==> src/rtl/control_unit.sv <==
`default_nettype none
// ============================================================================
// Module      : control_unit
// Description : Moore sequencer for a 32-bit accumulator-style datapath.
//               Each instruction runs a fetch phase (F0-F3), then one to five
//               execute steps (E1-E5) selected by the opcode in ir[31:27].
//               Memory steps are held for MEM_WAIT cycles by a down-counter.
//               Opcode 11011 parks the sequencer in HALT until clr.
//               Optional feature macro: MUL_DIV_EN (enables mul/div execute
//               sequences; without it those opcodes behave as nop).
// Revision    : 1.0 - initial release
// ============================================================================
module control_unit #(
  parameter int MEM_WAIT = 1
) (
  input  logic        clk,
  input  logic        clr,
  input  logic [31:0] ir,
  input  logic        con,
  output logic [4:0]  alu_control,
  output logic        Gra,
  output logic        Grb,
  output logic        Grc,
  output logic        Rin,
  output logic        Rout,
  output logic        BAout,
  output logic        Pout,
  output logic        Cout,
  output logic        MDROut,
  output logic        HIout,
  output logic        LOout,
  output logic        ZHIout,
  output logic        ZLOout,
  output logic        IRen,
  output logic        MARen,
  output logic        MDRen,
  output logic        Yen,
  output logic        Zen,
  output logic        Pen,
  output logic        HIen,
  output logic        LOen,
  output logic        ConIn,
  output logic        Read,
  output logic        Write,
  output logic        run
);

  typedef enum logic [3:0] {
    S_F0   = 4'd0,
    S_F1   = 4'd1,
    S_F2   = 4'd2,
    S_F3   = 4'd3,
    S_E1   = 4'd4,
    S_E2   = 4'd5,
    S_E3   = 4'd6,
    S_E4   = 4'd7,
    S_E5   = 4'd8,
    S_HALT = 4'd9
  } state_t;

  // Counter value loaded on entry to a memory step; reaching zero ends it.
  localparam logic [3:0] WAIT_RELOAD = 4'(MEM_WAIT - 1);

  localparam logic [4:0] OP_LD   = 5'b00000;
  localparam logic [4:0] OP_LDI  = 5'b00001;
  localparam logic [4:0] OP_ST   = 5'b00010;
  localparam logic [4:0] OP_ADD  = 5'b00011;
  localparam logic [4:0] OP_MUL  = 5'b01111;
  localparam logic [4:0] OP_DIV  = 5'b10000;
  localparam logic [4:0] OP_NEG  = 5'b10001;
  localparam logic [4:0] OP_NOT  = 5'b10010;
  localparam logic [4:0] OP_BR   = 5'b10011;
  localparam logic [4:0] OP_JR   = 5'b10100;
  localparam logic [4:0] OP_MFHI = 5'b11000;
  localparam logic [4:0] OP_MFLO = 5'b11001;
  localparam logic [4:0] OP_HALT = 5'b11011;
  localparam logic [4:0] ALU_INC = 5'b11111;

`ifdef MUL_DIV_EN
  localparam logic MUL_DIV = 1'b1;
`else
  localparam logic MUL_DIV = 1'b0;
`endif

  state_t     state_q, state_d;
  logic [3:0] cnt_q, cnt_d;
  logic [4:0] opcode;
  logic [2:0] last_step;
  logic [2:0] exec_idx;
  logic       is_rr, is_negnot, is_imm, is_addr, is_mul_div, mem_step;
  logic       unused_ir;

  assign opcode    = ir[31:27];
  // Register fields are consumed by the datapath's register encoder, not here.
  assign unused_ir = ^ir[26:0];

  assign is_rr      = (opcode >= 5'b00011) && (opcode <= 5'b01011);
  assign is_negnot  = (opcode == OP_NEG) || (opcode == OP_NOT);
  assign is_imm     = (opcode >= 5'b01100) && (opcode <= 5'b01110);
  assign is_addr    = (opcode == OP_LD) || (opcode == OP_ST) || (opcode == OP_LDI);
  assign is_mul_div = MUL_DIV && ((opcode == OP_MUL) || (opcode == OP_DIV));
  assign mem_step   = ((state_q == S_E4) && (opcode == OP_LD)) ||
                      ((state_q == S_E5) && (opcode == OP_ST));

  // Number of execute steps for the current opcode (0 = nop / unimplemented).
  always_comb begin
    last_step = 3'd0;
    if ((opcode == OP_LD) || (opcode == OP_ST)) begin
      last_step = 3'd5;
    end else if ((opcode == OP_BR) || is_mul_div) begin
      last_step = 3'd4;
    end else if (is_rr || is_negnot || is_imm || (opcode == OP_LDI)) begin
      last_step = 3'd3;
    end else if ((opcode == OP_JR) || (opcode == OP_MFHI) || (opcode == OP_MFLO)) begin
      last_step = 3'd1;
    end
  end

  // Position of the current state within the execute sequence.
  always_comb begin
    exec_idx = 3'd0;
    case (state_q)
      S_E1:    exec_idx = 3'd1;
      S_E2:    exec_idx = 3'd2;
      S_E3:    exec_idx = 3'd3;
      S_E4:    exec_idx = 3'd4;
      S_E5:    exec_idx = 3'd5;
      default: exec_idx = 3'd0;
    endcase
  end

  // Next-state and wait-counter logic; the counter reloads on every state change.
  always_comb begin
    state_d = state_q;
    cnt_d   = WAIT_RELOAD;
    case (state_q)
      S_F0: state_d = S_F1;
      S_F1: state_d = S_F2;
      S_F2: begin
        if (cnt_q != 4'd0) cnt_d = cnt_q - 4'd1;
        else               state_d = S_F3;
      end
      S_F3: begin
        if (opcode == OP_HALT)      state_d = S_HALT;
        else if (last_step == 3'd0) state_d = S_F0;
        else                        state_d = S_E1;
      end
      S_HALT: state_d = S_HALT;
      default: begin
        if (mem_step && (cnt_q != 4'd0)) cnt_d = cnt_q - 4'd1;
        else if (exec_idx >= last_step)  state_d = S_F0;
        else                             state_d = state_t'(state_q + 4'd1);
      end
    endcase
  end

  // State register with synchronous clear back to the start of fetch.
  always_ff @(posedge clk) begin
    if (clr) begin
      state_q <= S_F0;
      cnt_q   <= 4'd0;
    end else begin
      state_q <= state_d;
      cnt_q   <= cnt_d;
    end
  end

  // Control strobe decode; everything is forced low while clr is held.
  always_comb begin
    alu_control = 5'd0;
    Gra = 1'b0; Grb = 1'b0; Grc = 1'b0; Rin = 1'b0; Rout = 1'b0; BAout = 1'b0;
    Pout = 1'b0; Cout = 1'b0; MDROut = 1'b0; HIout = 1'b0; LOout = 1'b0;
    ZHIout = 1'b0; ZLOout = 1'b0;
    IRen = 1'b0; MARen = 1'b0; MDRen = 1'b0; Yen = 1'b0; Zen = 1'b0; Pen = 1'b0;
    HIen = 1'b0; LOen = 1'b0; ConIn = 1'b0;
    Read = 1'b0; Write = 1'b0;
    run = 1'b0;
    if (!clr) begin
      run = (state_q != S_HALT);
      case (state_q)
        S_F0: begin Pout = 1'b1; MARen = 1'b1; Zen = 1'b1; alu_control = ALU_INC; end
        S_F1: begin ZLOout = 1'b1; Pen = 1'b1; end
        S_F2: begin Read = 1'b1; MDRen = 1'b1; end
        S_F3: begin MDROut = 1'b1; IRen = 1'b1; end
        S_E1: begin
          if (is_rr || is_negnot || is_imm) begin
            Grb = 1'b1; Rout = 1'b1; Yen = 1'b1;
          end else if (is_addr) begin
            Grb = 1'b1; Rout = 1'b1; BAout = 1'b1; Yen = 1'b1;
          end else if (opcode == OP_BR) begin
            Gra = 1'b1; Rout = 1'b1; ConIn = 1'b1;
          end else if (opcode == OP_JR) begin
            Gra = 1'b1; Rout = 1'b1; Pen = 1'b1;
          end else if (opcode == OP_MFHI) begin
            HIout = 1'b1; Gra = 1'b1; Rin = 1'b1;
          end else if (opcode == OP_MFLO) begin
            LOout = 1'b1; Gra = 1'b1; Rin = 1'b1;
          end else if (is_mul_div) begin
            Gra = 1'b1; Rout = 1'b1; Yen = 1'b1;
          end
        end
        S_E2: begin
          if (is_rr) begin
            Grc = 1'b1; Rout = 1'b1; Zen = 1'b1; alu_control = opcode;
          end else if (is_negnot || is_mul_div) begin
            Grb = 1'b1; Rout = 1'b1; Zen = 1'b1; alu_control = opcode;
          end else if (is_imm) begin
            Cout = 1'b1; Zen = 1'b1; alu_control = opcode;
          end else if (is_addr) begin
            Cout = 1'b1; Zen = 1'b1; alu_control = OP_ADD;
          end else if (opcode == OP_BR) begin
            Pout = 1'b1; Yen = 1'b1;
          end
        end
        S_E3: begin
          if (is_rr || is_negnot || is_imm || (opcode == OP_LDI)) begin
            ZLOout = 1'b1; Gra = 1'b1; Rin = 1'b1;
          end else if ((opcode == OP_LD) || (opcode == OP_ST)) begin
            ZLOout = 1'b1; MARen = 1'b1;
          end else if (opcode == OP_BR) begin
            Cout = 1'b1; Zen = 1'b1; alu_control = OP_ADD;
          end else if (is_mul_div) begin
            ZLOout = 1'b1; LOen = 1'b1;
          end
        end
        S_E4: begin
          if (opcode == OP_LD) begin
            Read = 1'b1; MDRen = 1'b1;
          end else if (opcode == OP_ST) begin
            Gra = 1'b1; Rout = 1'b1; MDRen = 1'b1;
          end else if (opcode == OP_BR) begin
            ZLOout = 1'b1; Pen = con;
          end else if (is_mul_div) begin
            ZHIout = 1'b1; HIen = 1'b1;
          end
        end
        S_E5: begin
          if (opcode == OP_LD) begin
            MDROut = 1'b1; Gra = 1'b1; Rin = 1'b1;
          end else if (opcode == OP_ST) begin
            Write = 1'b1;
          end
        end
        default: begin end
      endcase
    end
  end

endmodule
`default_nettype wire

==> config.mk <==
export PLATFORM = ihp-sg13g2
export DESIGN_NAME = control_unit
export DESIGN_NICKNAME = d
export VERILOG_FILES = /design/src/rtl/control_unit.sv
export SDC_FILE = /design/constraint.sdc
export NUM_CORES = 1
export LEC_CHECK = 0
export BUFFER_PORTS_ARGS = -buffer_cell sg13g2_buf_2
export CAP_MARGIN = 20
export CORE_UTILIZATION = 30
export CTS_CLUSTER_SIZE = 6
export DETAILED_ROUTE_END_ITERATION = 10
export PLACE_DENSITY = 0.6
export SLEW_MARGIN = 40
export SYNTH_ARGS = -nofsm -noshare
export SYNTH_HDL_FRONTEND = slang
export SYNTH_SLANG_ARGS = --single-unit
==> constraint.sdc <==
create_clock -name clk -period 1.5 [get_ports clk]
set_clock_uncertainty 0.1 [all_clocks]
set_input_delay 0.225 -clock clk [delete_from_list [all_inputs] [get_ports clk]]
set_output_delay 0.225 -clock clk [all_outputs]
set_load 0.1 [all_outputs]
## Word level (Yosys, flattened, before mapping)

Index checks and enable logic that the tools add are counted.

| storage, ports and cells | value |
|---|---|
| RAM bits | 0 |
| bits in registers | 8 |
| bits of input ports | 35 |
| ROM bits | 0 |
| latch bits | 0 |
| memories | 0 |
| output and inout bits | 30 |
| logic and storage cells | 176 |

| cells by class | value |
|---|---|
| $mul | 0 |
| add/sub/neg operators | 2 |
| mux-type cells | 126 |
| div/mod/pow operators | 0 |
| magnitude comparators | 5 |
| bitwise logic cells | 0 |
| shift operators | 0 |
| equality and inequality tests | 21 |
| reduce and logical (&&, ||, !) cells | 20 |

Operators by type and width:

| cell | number |
|---|---|
| 1-bit 2-to-1 mux | 90 |
| 5-bit == test, second input constant | 7 |
| 4-bit 2-to-1 mux | 6 |
| 5-bit 2-to-1 mux | 4 |
| 4-bit case mux with 5 select lines | 1 |
| 4-bit by 3-bit == test with 1-bit output, second input constant | 4 |
| 1-bit case mux with 2 select lines | 8 |
| 1-bit case mux with 3 select lines | 5 |
| 3-bit case mux with 5 select lines | 1 |
| 5-bit case mux with 3 select lines | 1 |
| 5-bit by 4-bit <= comparator with 1-bit output, second input constant | 2 |
| 2-bit 2-to-1 mux | 5 |
| 1-bit logical OR | 9 |
| 3-bit 2-to-1 mux | 3 |
| 4-bit by 2-bit == test with 1-bit output, second input constant | 2 |
| 4-bit == test, second input constant | 2 |
| 4-bit case mux with 2 select lines | 1 |
| 6-bit by 1-bit != test with 1-bit output, second input constant | 1 |
| 5-bit by 1-bit == test with 1-bit output, second input constant | 1 |
| 5-bit by 2-bit == test with 1-bit output, second input constant | 1 |
| 5-bit by 2-bit greater-or-equal comparator with 1-bit output, second input constant | 1 |
| 5-bit by 4-bit greater-or-equal comparator with 1-bit output, second input constant | 1 |
| 1-bit logical AND | 5 |
| 5-bit zero test | 1 |
| other kinds (12) | 12 |

## Logic depth before layout (Yosys ltp)

Gate-level depths: netlist of the first run.

| logic depth | value |
|---|---|
| depth in word-level cells | 12 |
| mapped depth | 8 |
| depth with buffers taken out | 7 |

## Worst setup path after synthesis of the first run

Ideal clock, no wire load.

| timing path | value |
|---|---|
| kind | register to output |
| from | register state_q[3] |
| to | output port Rout |
| data arrival time | 2.513 ns |
| buffers on the path | 1 |
| setup slack | -1.338 ns |
| cell stages (with the launch flop) | 9 |
| data required time | 1.175 ns |
| cells stage by stage | dfrbpq_1 buf_2 nand2b_1 nor2_2 nand2_1 nor4_1 a21oi_1 nand3_1 or2_1 |

| between the ends | value |
|---|---|
| longest elaborated chain between the ends | 3 |
| elaborated cells on any way between the ends | 5 |
| classes of those cells | eq/ne (3); mux (2) |

Ends and longest elaborated chain:

| item | line | RTL |
|---|---|---|
| from (decl) | 85 | `state_t state_q, state_d;` |
| from (signal assigned) | 163 | `state_q <= state_d;` |
| 4-bit by 3-bit == test with 1-bit output | 180 | `case (state_q)` |
| 1-bit case mux with 3 select lines * | 180 |  |
| 1-bit 2-to-1 mux * | 178 | `if (!clr) begin` |
| to (decl) | 25 | `output logic Rout,` |

Every way passes the cells marked *; elsewhere a longest branch is shown, timed or not.

## Final worst setup path of the first run

| timing path | value |
|---|---|
| from | input port ir[30] |
| to | output port Rout |

| between the ends | value |
|---|---|
| longest elaborated chain between the ends | 7 |
| elaborated cells on any way between the ends | 28 |
| classes of those cells | order compare (4); eq/ne (6); mux (10); reduce/logical (8) |

Ends and longest elaborated chain:

| item | line | RTL |
|---|---|---|
| from (decl) | 18 | `input logic [31:0] ir,` |
| 5-bit by 2-bit greater-or-equal comparator with 1-bit output, or another cell as far along | 97 | `assign is_rr = (opcode >= 5'b00011) && (opcode <= 5'b01011);` |
| 1-bit logical AND, or another cell as far along | 97 |  |
| 1-bit logical OR, or another cell as far along | 186 | `if (is_rr \|\| is_negnot \|\| is_imm) begin` |
| 1-bit logical OR / 1-bit 2-to-1 mux (equally long branches) | 186, 188 |  |
| 1-bit 2-to-1 mux | 186 |  |
| 1-bit case mux with 3 select lines * | 180 |  |
| 1-bit 2-to-1 mux * | 178 |  |

Marked as above.

==> metrics, run 1 <==
status finished, violations left; failing checks setup timing; Layout Cells excl Fill between 300 and 400; GP Congestion 0.468; commonest non-fill, non-tap cells in the layout 56 x buf_1, 26 x buf_16, 22 x buf_2, 19 x o21ai_1, 16 x a21oi_1; Top Ports 65; clock buffer depth 2; MaxCap Viol Count 0; fraction of final layout cells sized beyond drive strength 1 34.5%; Cell Pwr Density 219 mW/mm²; Die Width 118 µm; initial DRC count a little under 100; CTS tree built; commonest non-fill, non-tap cell in the layout buf_1; H-tree depth 1; worst setup margin -59.2 ps; sequential element share of the synthesized area around a fifth; Rel. slew slack between 90 and 100%; Avg Inst Size Synth roughly 11 µm²; Leak approximately 200 nW; clk sink count 8; Post-Place Cells approximately 290; CP Class in -> out; gate count of the mapped netlist approximately 200; WL per Instance roughly 22 µm; Initial Util between 30% and 40%; fin nets ~340; Critical Path Start Type input port; total global routing overflow 0; initial antenna violation count 0; Post-Syn Area about 0.0021 mm²; Hold-fix buffers, CTS 0; Pwr Total between 0.9 and 1 mW; via count about 1.8k; Initial DRT Pass Iterations 4; worst slew pin tran approximately 230 ps; vias per cell between 5 and 6; Buffers on Ports 34; tap cell count 0; CP arrival between 1000 and 1500 ps; Die ar. roughly 0.014 mm²; # setup viols final 14; critical path capture point type output port; max-slew violation count 0; Final Cycle Share 104%; ANT nets after route 0; Max IR drop VDD 0.00233 V; Synth cell types 30; largest net degree at the start of global routing 9; row count 21; vias in the first global route 1757; Core Area 0.00655 mm²; Total Routing Usage GR around 6.3%; Worst-Skew Late Latency between 150 and 200 ps; chip height about 120 µm; fmax between 600 and 700 MHz; Worst Path Max Fanout 5; clock slew at reported path FFs ~30 ps; Routed WL between 6000 and 7000 µm; HP Class reg -> reg; CP required around 1200 ps; CTS Buf Count 3; Min Hold Slack ~200 ps; number of remaining DRC errors 0; max-fanout violation count 0; unrepaired setup endpoints after global routing yes; CTS root buf buf_4; Synth Register Bits 8; final period demand of the worst path approximately 1600 ps; synth-to-layout area growth 105%; Fill cells around 350; Antenna diodes 0; Final Hold Fails 0; number of synthesis warnings 1; DP HPWL ~5200 µm; wire length of the first global-routing pass approximately 10000 µm
layout make-up:
type | instances | area (µm²) | area share (%)
clock buffers | 3 | 43.5 | 1.02
inverters | 9 | 68.9 | 1.62
multi-input cells | 161 | 1650 | 38.8
repair buffers | 115 | 2020 | 47.4
flip-flops and latches | 8 | 397 | 9.33
tie cells | 11 | 79.8 | 1.87
worst paths after layout:
check                               start                 endpoint  slack (ps)  cells past startpoint
setup / recovery                   ir[30]                     Rout         -60                     11
hold / removal        cnt_q[3]$_SDFF_PP0_      cnt_q[3]$_SDFF_PP0_         200                      1
setup reg to reg  state_q[0]$_SDFFE_PP0P_  state_q[1]$_SDFFE_PP0P_          10                      9
hold reg to reg       cnt_q[3]$_SDFF_PP0_      cnt_q[3]$_SDFF_PP0_         200                      1
per-layer routing:
layer / track usage [%] / wire length, µm / up-vias
Metal2: 16.3 / 3370 / 845
Metal1: - / - / 903
Metal3: 9.88 / 2970 / 84
Metal4: 0 / 490 / 0
Metal5: 0 / 0 / -
cell families after synthesis:
| logic type | Yosys count | share of synthesized area [%] |
|---|---|---|
| buffers and inverters | 24 | 8.90 |
| AO/OA/AOI/OAI | 47 | 22.2 |
| AND/OR/NAND/NOR | 112 | 47.9 |
| flip-flops | 8 | 18.8 |
| XOR/XNOR | 2 | 1.40 |
| other | 2 | 0.698 |
sequential cells by signal (all words and copies together) (netlist names):
signal   flops
state_q      4
cnt_q        4
power by group:
part	internal [mW]	switching [mW]	total [mW]
Sequential	0.297	0.00680	0.304
Combinational	0.218	0.284	0.502
Clock	0.0731	0.0506	0.124
Total	0.589	0.342	0.930
critical path, cell delays in order:
cell and delay (ps):
buf_8 70, inv_4 20, nand3_1 110, buf_1 100, buf_1 70, buf_1 70
buf_2 80, or3_1 210, nand3_1 70, or2_2 110, buf_16 90
cell usage after synthesis:
cell type  number  share of area, %
a21o_1          3               1.8
buf_2           5               2.2
a221oi_1        3               2.1
nand2_1        27               9.4
nor2b_2         1              0.61
o21ai_1        19               8.3
nor2b_1         4               1.7
tielo           1              0.35
inv_2           1              0.35
a22oi_1         5               2.6
inv_1           8               2.1
nand4_1         8               4.2
nor4_1          4               2.1
and3_1          4               2.4
buf_8           1               1.1
nor4_2          1               1.0
a21oi_1        17               7.4
nor2_2          1              0.52
nor2_1         20               7.0
dfrbpq_1        8                19
nand3_1        11               4.8
nand2b_1        8               3.5
and2_1          5               2.2
xnor2_1         1              0.70
buf_1           9               3.1
or3_1           3               1.8
or2_1           3               1.3
nor3_1         12               5.2
tiehi           1              0.35
xor2_1          1              0.70
metrics by stage:
step	TNS [ps]	worst slack (ps)	cell area, µm²	util, %
floorplan	-4790	-657	2260	-
global placement	-482	-70.1	3800	58.1
detailed placement	-937	-101	3800	58.1
CTS	-509	-58.9	4020	61.4
global route	-2010	-151	4260	65.0
finish	-395	-59.2	4260	65.0
what timing repair did:
item / 4_1_cts / 5_1_grt
cloned: 0 / 0
resized for setup: 23 / 36
pin swaps: 19 / 20
setup buffers: 11 / 8
endpoints found under the setup margin: 23 / 32
(Power assumes the default switching activity.)
==> inputs of run 2 (changes only) <==
--- a/config.mk
+++ b/config.mk
@@ -7,10 +7,10 @@
 export LEC_CHECK = 0
 export BUFFER_PORTS_ARGS = -buffer_cell sg13g2_buf_2
 export CAP_MARGIN = 20
-export CORE_UTILIZATION = 30
+export CORE_UTILIZATION = 49
 export CTS_CLUSTER_SIZE = 6
 export DETAILED_ROUTE_END_ITERATION = 10
-export PLACE_DENSITY = 0.6
+export PLACE_DENSITY = 0.88
 export SLEW_MARGIN = 40
 export SYNTH_ARGS = -nofsm -noshare
 export SYNTH_HDL_FRONTEND = slang
==> run 2 against run 1 <==
Net effect:
- the flow now stops in clock tree synthesis (4_1_cts)
- synthesized cell count unchanged
- area after synthesis unchanged
==> metrics, run 2 <==
Top Ports 65; Initial Util between 50% and 60%; DP HPWL 7460 µm; largest cells by area after synthesis dfrbpq_1 19%, nand2_1 9.4%, o21ai_1 8.3%, a21oi_1 7.4%, nor2_1 7.0%; most common cell in the netlist nand2_1; Hold-fix buffers, CTS 0; share of the synthesized area in the top cell type between 10% and 20%; number of synthesis warnings 1; # resized after CTS between 50 and 60; post-synth top area cell dfrbpq_1; sequential element share of the synthesized area about a fifth; H-tree depth 1; chip height 100 µm; Last stage clock tree synthesis (4_1_cts); Buffers on Ports 34; GP Congestion ~0.47; Synth Register Bits 8; Setup Buffers After CTS 23; Main synth FF type dfrbpq_1; CTS Buf Count 3; CTS root buf buf_2; row count 16; clock buffer depth 2; gate count of the mapped netlist 195; stop err [ERROR DPL-0038] Utilization greater than 100%, impossible to legalize; status aborted with a tool error; clk sink count 8; Synth cell types 30; Die Width 100 µm; Post-synth top cells 27 x nand2_1, 20 x nor2_1, 19 x o21ai_1; Avg Inst Size Synth 10.7 µm²; Post-Syn Area just over 0.002 mm²
run 2: cell counts after synthesis:
Identical to the previous run, type by type.
run 2: cells by family after synthesis:
group           after synthesis  synth area share, %
compound gates               47                 22.2
xor+xnor                      2                 1.40
buf+inv                      24                 8.90
flops                         8                 18.8
other cells                   2                0.698
simple gates                112                 47.9
run 2: per-stage QoR:
step                util (%)  hold slack, ps  cells  cell area [µm²]  setup slack, ps
detailed placement      95.4             195    281             3740             -207
global placement        95.4             178    281             3740            -61.3
floorplan                  -             167    204             2260             -657
==> inputs of run 3 (changes only) <==
--- a/config.mk
+++ b/config.mk
@@ -7,10 +7,10 @@
 export LEC_CHECK = 0
 export BUFFER_PORTS_ARGS = -buffer_cell sg13g2_buf_2
 export CAP_MARGIN = 20
-export CORE_UTILIZATION = 49
-export CTS_CLUSTER_SIZE = 6
+export CORE_AREA = 18 18 109 112
 export DETAILED_ROUTE_END_ITERATION = 10
-export PLACE_DENSITY = 0.88
+export DIE_AREA = 0 0 127 130
+export PLACE_DENSITY_LB_ADDON = 0.15
 export SLEW_MARGIN = 40
 export SYNTH_ARGS = -nofsm -noshare
 export SYNTH_HDL_FRONTEND = slang
==> run 3 against run 2 <==
Net effect:
- the flow now finishes, with violations (setup timing)
==> metrics, run 3 (synthesized netlist as in run 1, its figures left out) <==
commonest non-fill, non-tap cell in the layout buf_1; Post-Place Cells roughly 300; Worst Path Max Fanout 3; vias per cell approximately 5.4; ANT nets after route 0; HP Class reg -> reg; worst slew pin tran 265 ps; CP arrival approximately 1300 ps; worst-path cell chain buf_16, buf_8, nor4_2, buf_2, nand2_2, or2_1, o21ai_1, a21oi_2, nand3_1, or2_2, buf_16; number of remaining DRC errors 0; row count 24; Worst-Skew Late Latency 160 ps; chip height between 100 and 150 µm; status finished, violations left; hold wc startpoint cnt_q[3]$_SDFF_PP0_; CP Class in -> out; Final Hold Fails 0; Crit path largest cell delay between 150 and 200 ps; via count ~1.7k; largest registers cnt_q: 4 flops, state_q: 4 flops; Die Width roughly 130 µm; H-tree depth 1; CP dominant cell by count buf_16; GP Congestion between 0.4 and 0.5; CTS tree built; design area 0.00430 mm²; total global routing overflow 0; Max IR drop VDD roughly 0.0014 V; Leak 292 nW; DP HPWL 5330 µm; CTS Buf Count 3; Top Ports 65; # setup viols final 11; Crit Reg-Reg Startpoint state_q[0]$_SDFFE_PP0P_; flip-flop and latch area between 300 and 400 µm²; max-slew violation count 0; Final Cycle Share 105%; Buf/Inv on CP 4; Top delay family on crit path simple AND/OR/NAND/NOR gates; max-fanout violation count 0; largest net degree at the start of global routing 9; Layout Cells excl Fill 319; clock buffer depth 2; setup TNS -434 ps; Total Routing Usage GR under 10%; Multi-input gate area about 0.0017 mm²; Antenna diodes 0; reg-to-reg slack, setup approximately 20 ps; vias in the first global route roughly 1.7k; CP required approximately 1200 ps; Fill cells around 510; initial DRC count 54; Cell Pwr Density 215 mW/mm²; worst setup margin -71.0 ps; Initial DRT Pass Iterations 4; tap cell count 0; Critical Path Start Type input port; Hold Crit Depth 1; WL per Instance between 20 and 25 µm; Die ar. between 0.015 and 0.02 mm²; fmax approximately 640 MHz; clk sink count 8; Buffers on Ports 34; Routed WL between 6000 and 7000 µm; wire length of the first global-routing pass about 11000 µm; unrepaired setup endpoints after global routing yes; final period demand of the worst path about 1600 ps; MaxCap Viol Count 0; CTS root buf buf_4; Crit. Startpoint ir[29]; Rel. slew slack around nine tenths; failing checks setup timing; R2R depth 10; Initial Util 25.3%; fin nets roughly 360; fraction of final layout cells sized beyond drive strength 1 about a third; synth-to-layout area growth 107%; Area after DPL around 0.0039 mm²; reg2reg end state_q[3]$_SDFFE_PP0P_; Core Area around 0.008 mm²; initial antenna violation count 0; WHS Endpoint cnt_q[3]$_SDFF_PP0_; clock slew at reported path FFs ~30 ps; critical path capture point type output port; Worst path slowest cell nor4_2; commonest non-fill, non-tap cells in the layout 66 x buf_1, 26 x buf_16, 25 x buf_2, 19 x nand2_1, 19 x o21ai_1
==> run 3: power breakdown <==
group	switching, mW	total [mW]	internal (mW)
clock network	0.0474	0.121	0.0731
registers	0.00739	0.306	0.298
logic	0.279	0.496	0.217
==> run 3: area by class of cell <==
class | count | share of cell area [%]
Multi-Input combinational cell | 161 | 38.5
Sequential cell | 8 | 9.29
Inverter | 9 | 1.27
Tie cell | 11 | 1.86
Timing Repair Buffer | 127 | 48.1
Clock buffer | 3 | 1.01
==> run 3: what timing repair did <==
item	4_1_cts	5_1_grt
resized for setup	20	34
pin swaps	25	27
setup buffers	22	10
hold buffers	0	0
setup endpoints to repair	19	34
==> run 3: how the worst max path moves through the flow <==
stage	to	cells past startpoint	slack, ps
2_1_floorplan	Gra	7	-660
3_3_place_gp	state_q[2]$_SDFFE_PP0P_	11	-120
3_5_place_dp	state_q[1]$_SDFFE_PP0P_	8	-120
4_1_cts	alu_control[1]	9	-60
5_1_grt	alu_control[1]	9	-160
6_report	Rout	11	-70
==> run 3: metal layers <==
layer	track usage, %	vias up	wire [µm]
Metal5	0	-	0
Metal4	0	0	49
Metal3	9.41	21	3190
Metal2	12.5	789	3400
Metal1	-	925	-
==> run 3: worst reg2reg max path, delay by kind of cell, from the launching register on <==
kind / cells / stage delay (ps)
AOI/OAI and AO/OA: 2 / 320
DFF: 1 / 210
buffers and inverters: 3 / 270
and+or+nand+nor: 5 / 460
==> run 3: metrics by stage <==
step	hold WS, ps	setup slack, ps	util [%]	power, mW
after global routing	218	-161	52.2	0.965
after CTS	195	-62.6	50.2	0.912
after global placement	179	-125	47.0	0.765
after detailed placement	184	-120	47.0	0.766
final	197	-71.0	52.2	0.923
after floorplan	167	-657	-	0.562
==> inputs of run 4 (changes only) <==
--- a/config.mk
+++ b/config.mk
@@ -10,7 +10,8 @@
 export CORE_AREA = 18 18 109 112
 export DETAILED_ROUTE_END_ITERATION = 10
 export DIE_AREA = 0 0 127 130
-export PLACE_DENSITY_LB_ADDON = 0.15
+export PLACE_DENSITY = 0.47
+export REMOVE_ABC_BUFFERS = 1
 export SLEW_MARGIN = 40
 export SYNTH_ARGS = -nofsm -noshare
 export SYNTH_HDL_FRONTEND = slang
==> run 4 against run 3 <==
Net effect:
- the run still ends with setup timing unresolved
- maximum frequency decreased by 0.16%
- clock power about the same
- combinational power decreased by 1%
- core utilization decreased by 0.13 points
- cell count decreased by 0.63%
- highest routed layer is now Metal5
==> metrics, run 4 (synthesized netlist as in run 1, its figures left out) <==
Routed WL just under 7000 µm; fraction of final layout cells sized beyond drive strength 1 between 30% and 40%; Final Hold Fails 0; P_sw between 0.3 and 0.4 mW; clk sink count 8; final period demand of the worst path between 1500 and 2000 ps; Hold-fix buffers, CTS 0; Max IR drop VDD 0.00333 V; Fill cells between 400 and 500; initial DRC count just over 80; tap cell count 0; max-slew violation count 0; Die Width around 130 µm; Buffers on Ports 34; Reg power frac between 30% and 40%; Top Ports 65; Die ar. ~0.017 mm²; commonest non-fill, non-tap cell in the layout buf_1; Total Routing Usage GR 5.27%; wire length of the first global-routing pass roughly 10000 µm; HP Class reg -> reg; number of remaining DRC errors 0; CTS root buf buf_4; WL per Instance around 21 µm; fmax between 600 and 700 MHz; status finished, violations left; chip height approximately 130 µm; clock slew at reported path FFs about 30 ps; Core Area 0.00823 mm²; H-tree depth 1; worst setup margin -73.5 ps; Antenna diodes 0; Worst-Skew Late Latency between 150 and 200 ps; Layout Cells excl Fill roughly 320; max-fanout violation count 0; CTS Buf Count 3; largest net degree at the start of global routing 9; Clk pwr share between 10% and 20%; CP Class reg -> out; worst slew pin tran ~230 ps; vias per cell 5.59; Rel. slew slack 90.9%; Leak approximately 290 nW; unrepaired setup endpoints after global routing yes; Final Cycle Share 105%; switch share between 30 and 40%; synth-to-layout area growth 106%; initial antenna violation count 0; GP Congestion between 0.4 and 0.5; DP HPWL around 5200 µm; vias in the first global route approximately 1.8k; Worst Path Max Fanout 4; fin nets 354; total global routing overflow 0; CP required between 1000 and 1500 ps; # setup viols final 14; ANT nets after route 0; Post-Place Cells 296; commonest non-fill, non-tap cells in the layout 69 x buf_1, 26 x buf_16, 20 x nand2_1, 20 x buf_2, 19 x o21ai_1; Min Hold Slack roughly 200 ps; via count 1773; Critical Path Start Type register; critical path capture point type output port; internal power 0.584 mW; CTS tree built; CP arrival between 1000 and 1500 ps; MaxCap Viol Count 0; Cell Pwr Density 213 mW/mm²; Comb pwr share between 50% and 60%; clock buffer depth 2; largest registers cnt_q: 4 flops, state_q: 4 flops; Initial Util ~25%; row count 24; failing checks setup timing; Initial DRT Pass Iterations 4
## run 4: cell count changes in the layout (fill, tap and decap cells not counted), moves of 3 or more
cell and change:
buf_2 -5, nor2_1 +4, nor2_2 -4, buf_1 +3, buf_4 -3, buf_8 +3
## run 4: area by class of cell
| cell class | count | area, µm² | share of cell area [%] |
|---|---|---|---|
| tie | 11 | 79.8 | 1.86 |
| inverter | 9 | 58.1 | 1.35 |
| timing repair buffer | 125 | 2070 | 48.3 |
| multi-input combinational | 161 | 1640 | 38.2 |
| sequential | 8 | 397 | 9.27 |
| clock buffer | 3 | 43.5 | 1.02 |
## run 4: stage by stage
step	setup WS (ps)	TNS [ps]	utilization [%]	cell area (µm²)	power, mW
floorplan	-1360	-10320	-	2010	0.527
global placement	-117	-901	46.1	3800	0.757
detailed placement	-141	-959	46.1	3800	0.758
CTS	-92.1	-653	49.8	4100	0.903
global route	-160	-2260	52.1	4290	0.955
finish	-73.5	-425	52.1	4290	0.914
## run 4: power by group through the flow
stage	Clock [mW]	Sequential [mW]	Combinational (mW)
after floorplan	0	0.307	0.219
after global placement	0	0.305	0.452
after detailed placement	0	0.306	0.452
after CTS	0.122	0.303	0.477
after global routing	0.133	0.305	0.517
final	0.119	0.305	0.491
## run 4: per-layer routing
metal   track usage [%]  routed length, µm  share of wire [%]  up-vias
Metal5                0                 14               0.21        -
Metal4                0                173                2.5        2
Metal3             8.95               3090                 46       33
Metal2             12.5               3510                 52      817
Metal1                -                  -                  -      921
## run 4: final timing paths
| check | from | end | slack, ps | cells past startpoint |
|---|---|---|---|---|
| min reg2reg | cnt_q[0]$_SDFF_PP0_ | cnt_q[0]$_SDFF_PP0_ | 200 | 1 |
| min | cnt_q[0]$_SDFF_PP0_ | cnt_q[0]$_SDFF_PP0_ | 200 | 1 |
| max | state_q[3]$_SDFFE_PP0P_ | Rout | -70 | 9 |
| max reg2reg | state_q[0]$_SDFFE_PP0P_ | state_q[1]$_SDFFE_PP0P_ | 20 | 8 |
## run 4: timing repair
action,in CTS,in global routing
setup endpoints to repair,26,34
gates resized for setup,33,30
hold endpoints to repair,0,0
pin swaps,25,22
gates cloned,0,0
setup buffers,14,9
## run 4: worst max-delay path, stage by stage, from the launching register on
cell	delay (ps)
dfrbpq_2	190
nand2b_2	120
nor2_2	110
buf_2	110
nand2_2	60
nor4_2	160
a21oi_2	60
nand3_1	50
or2_1	130
buf_16	110
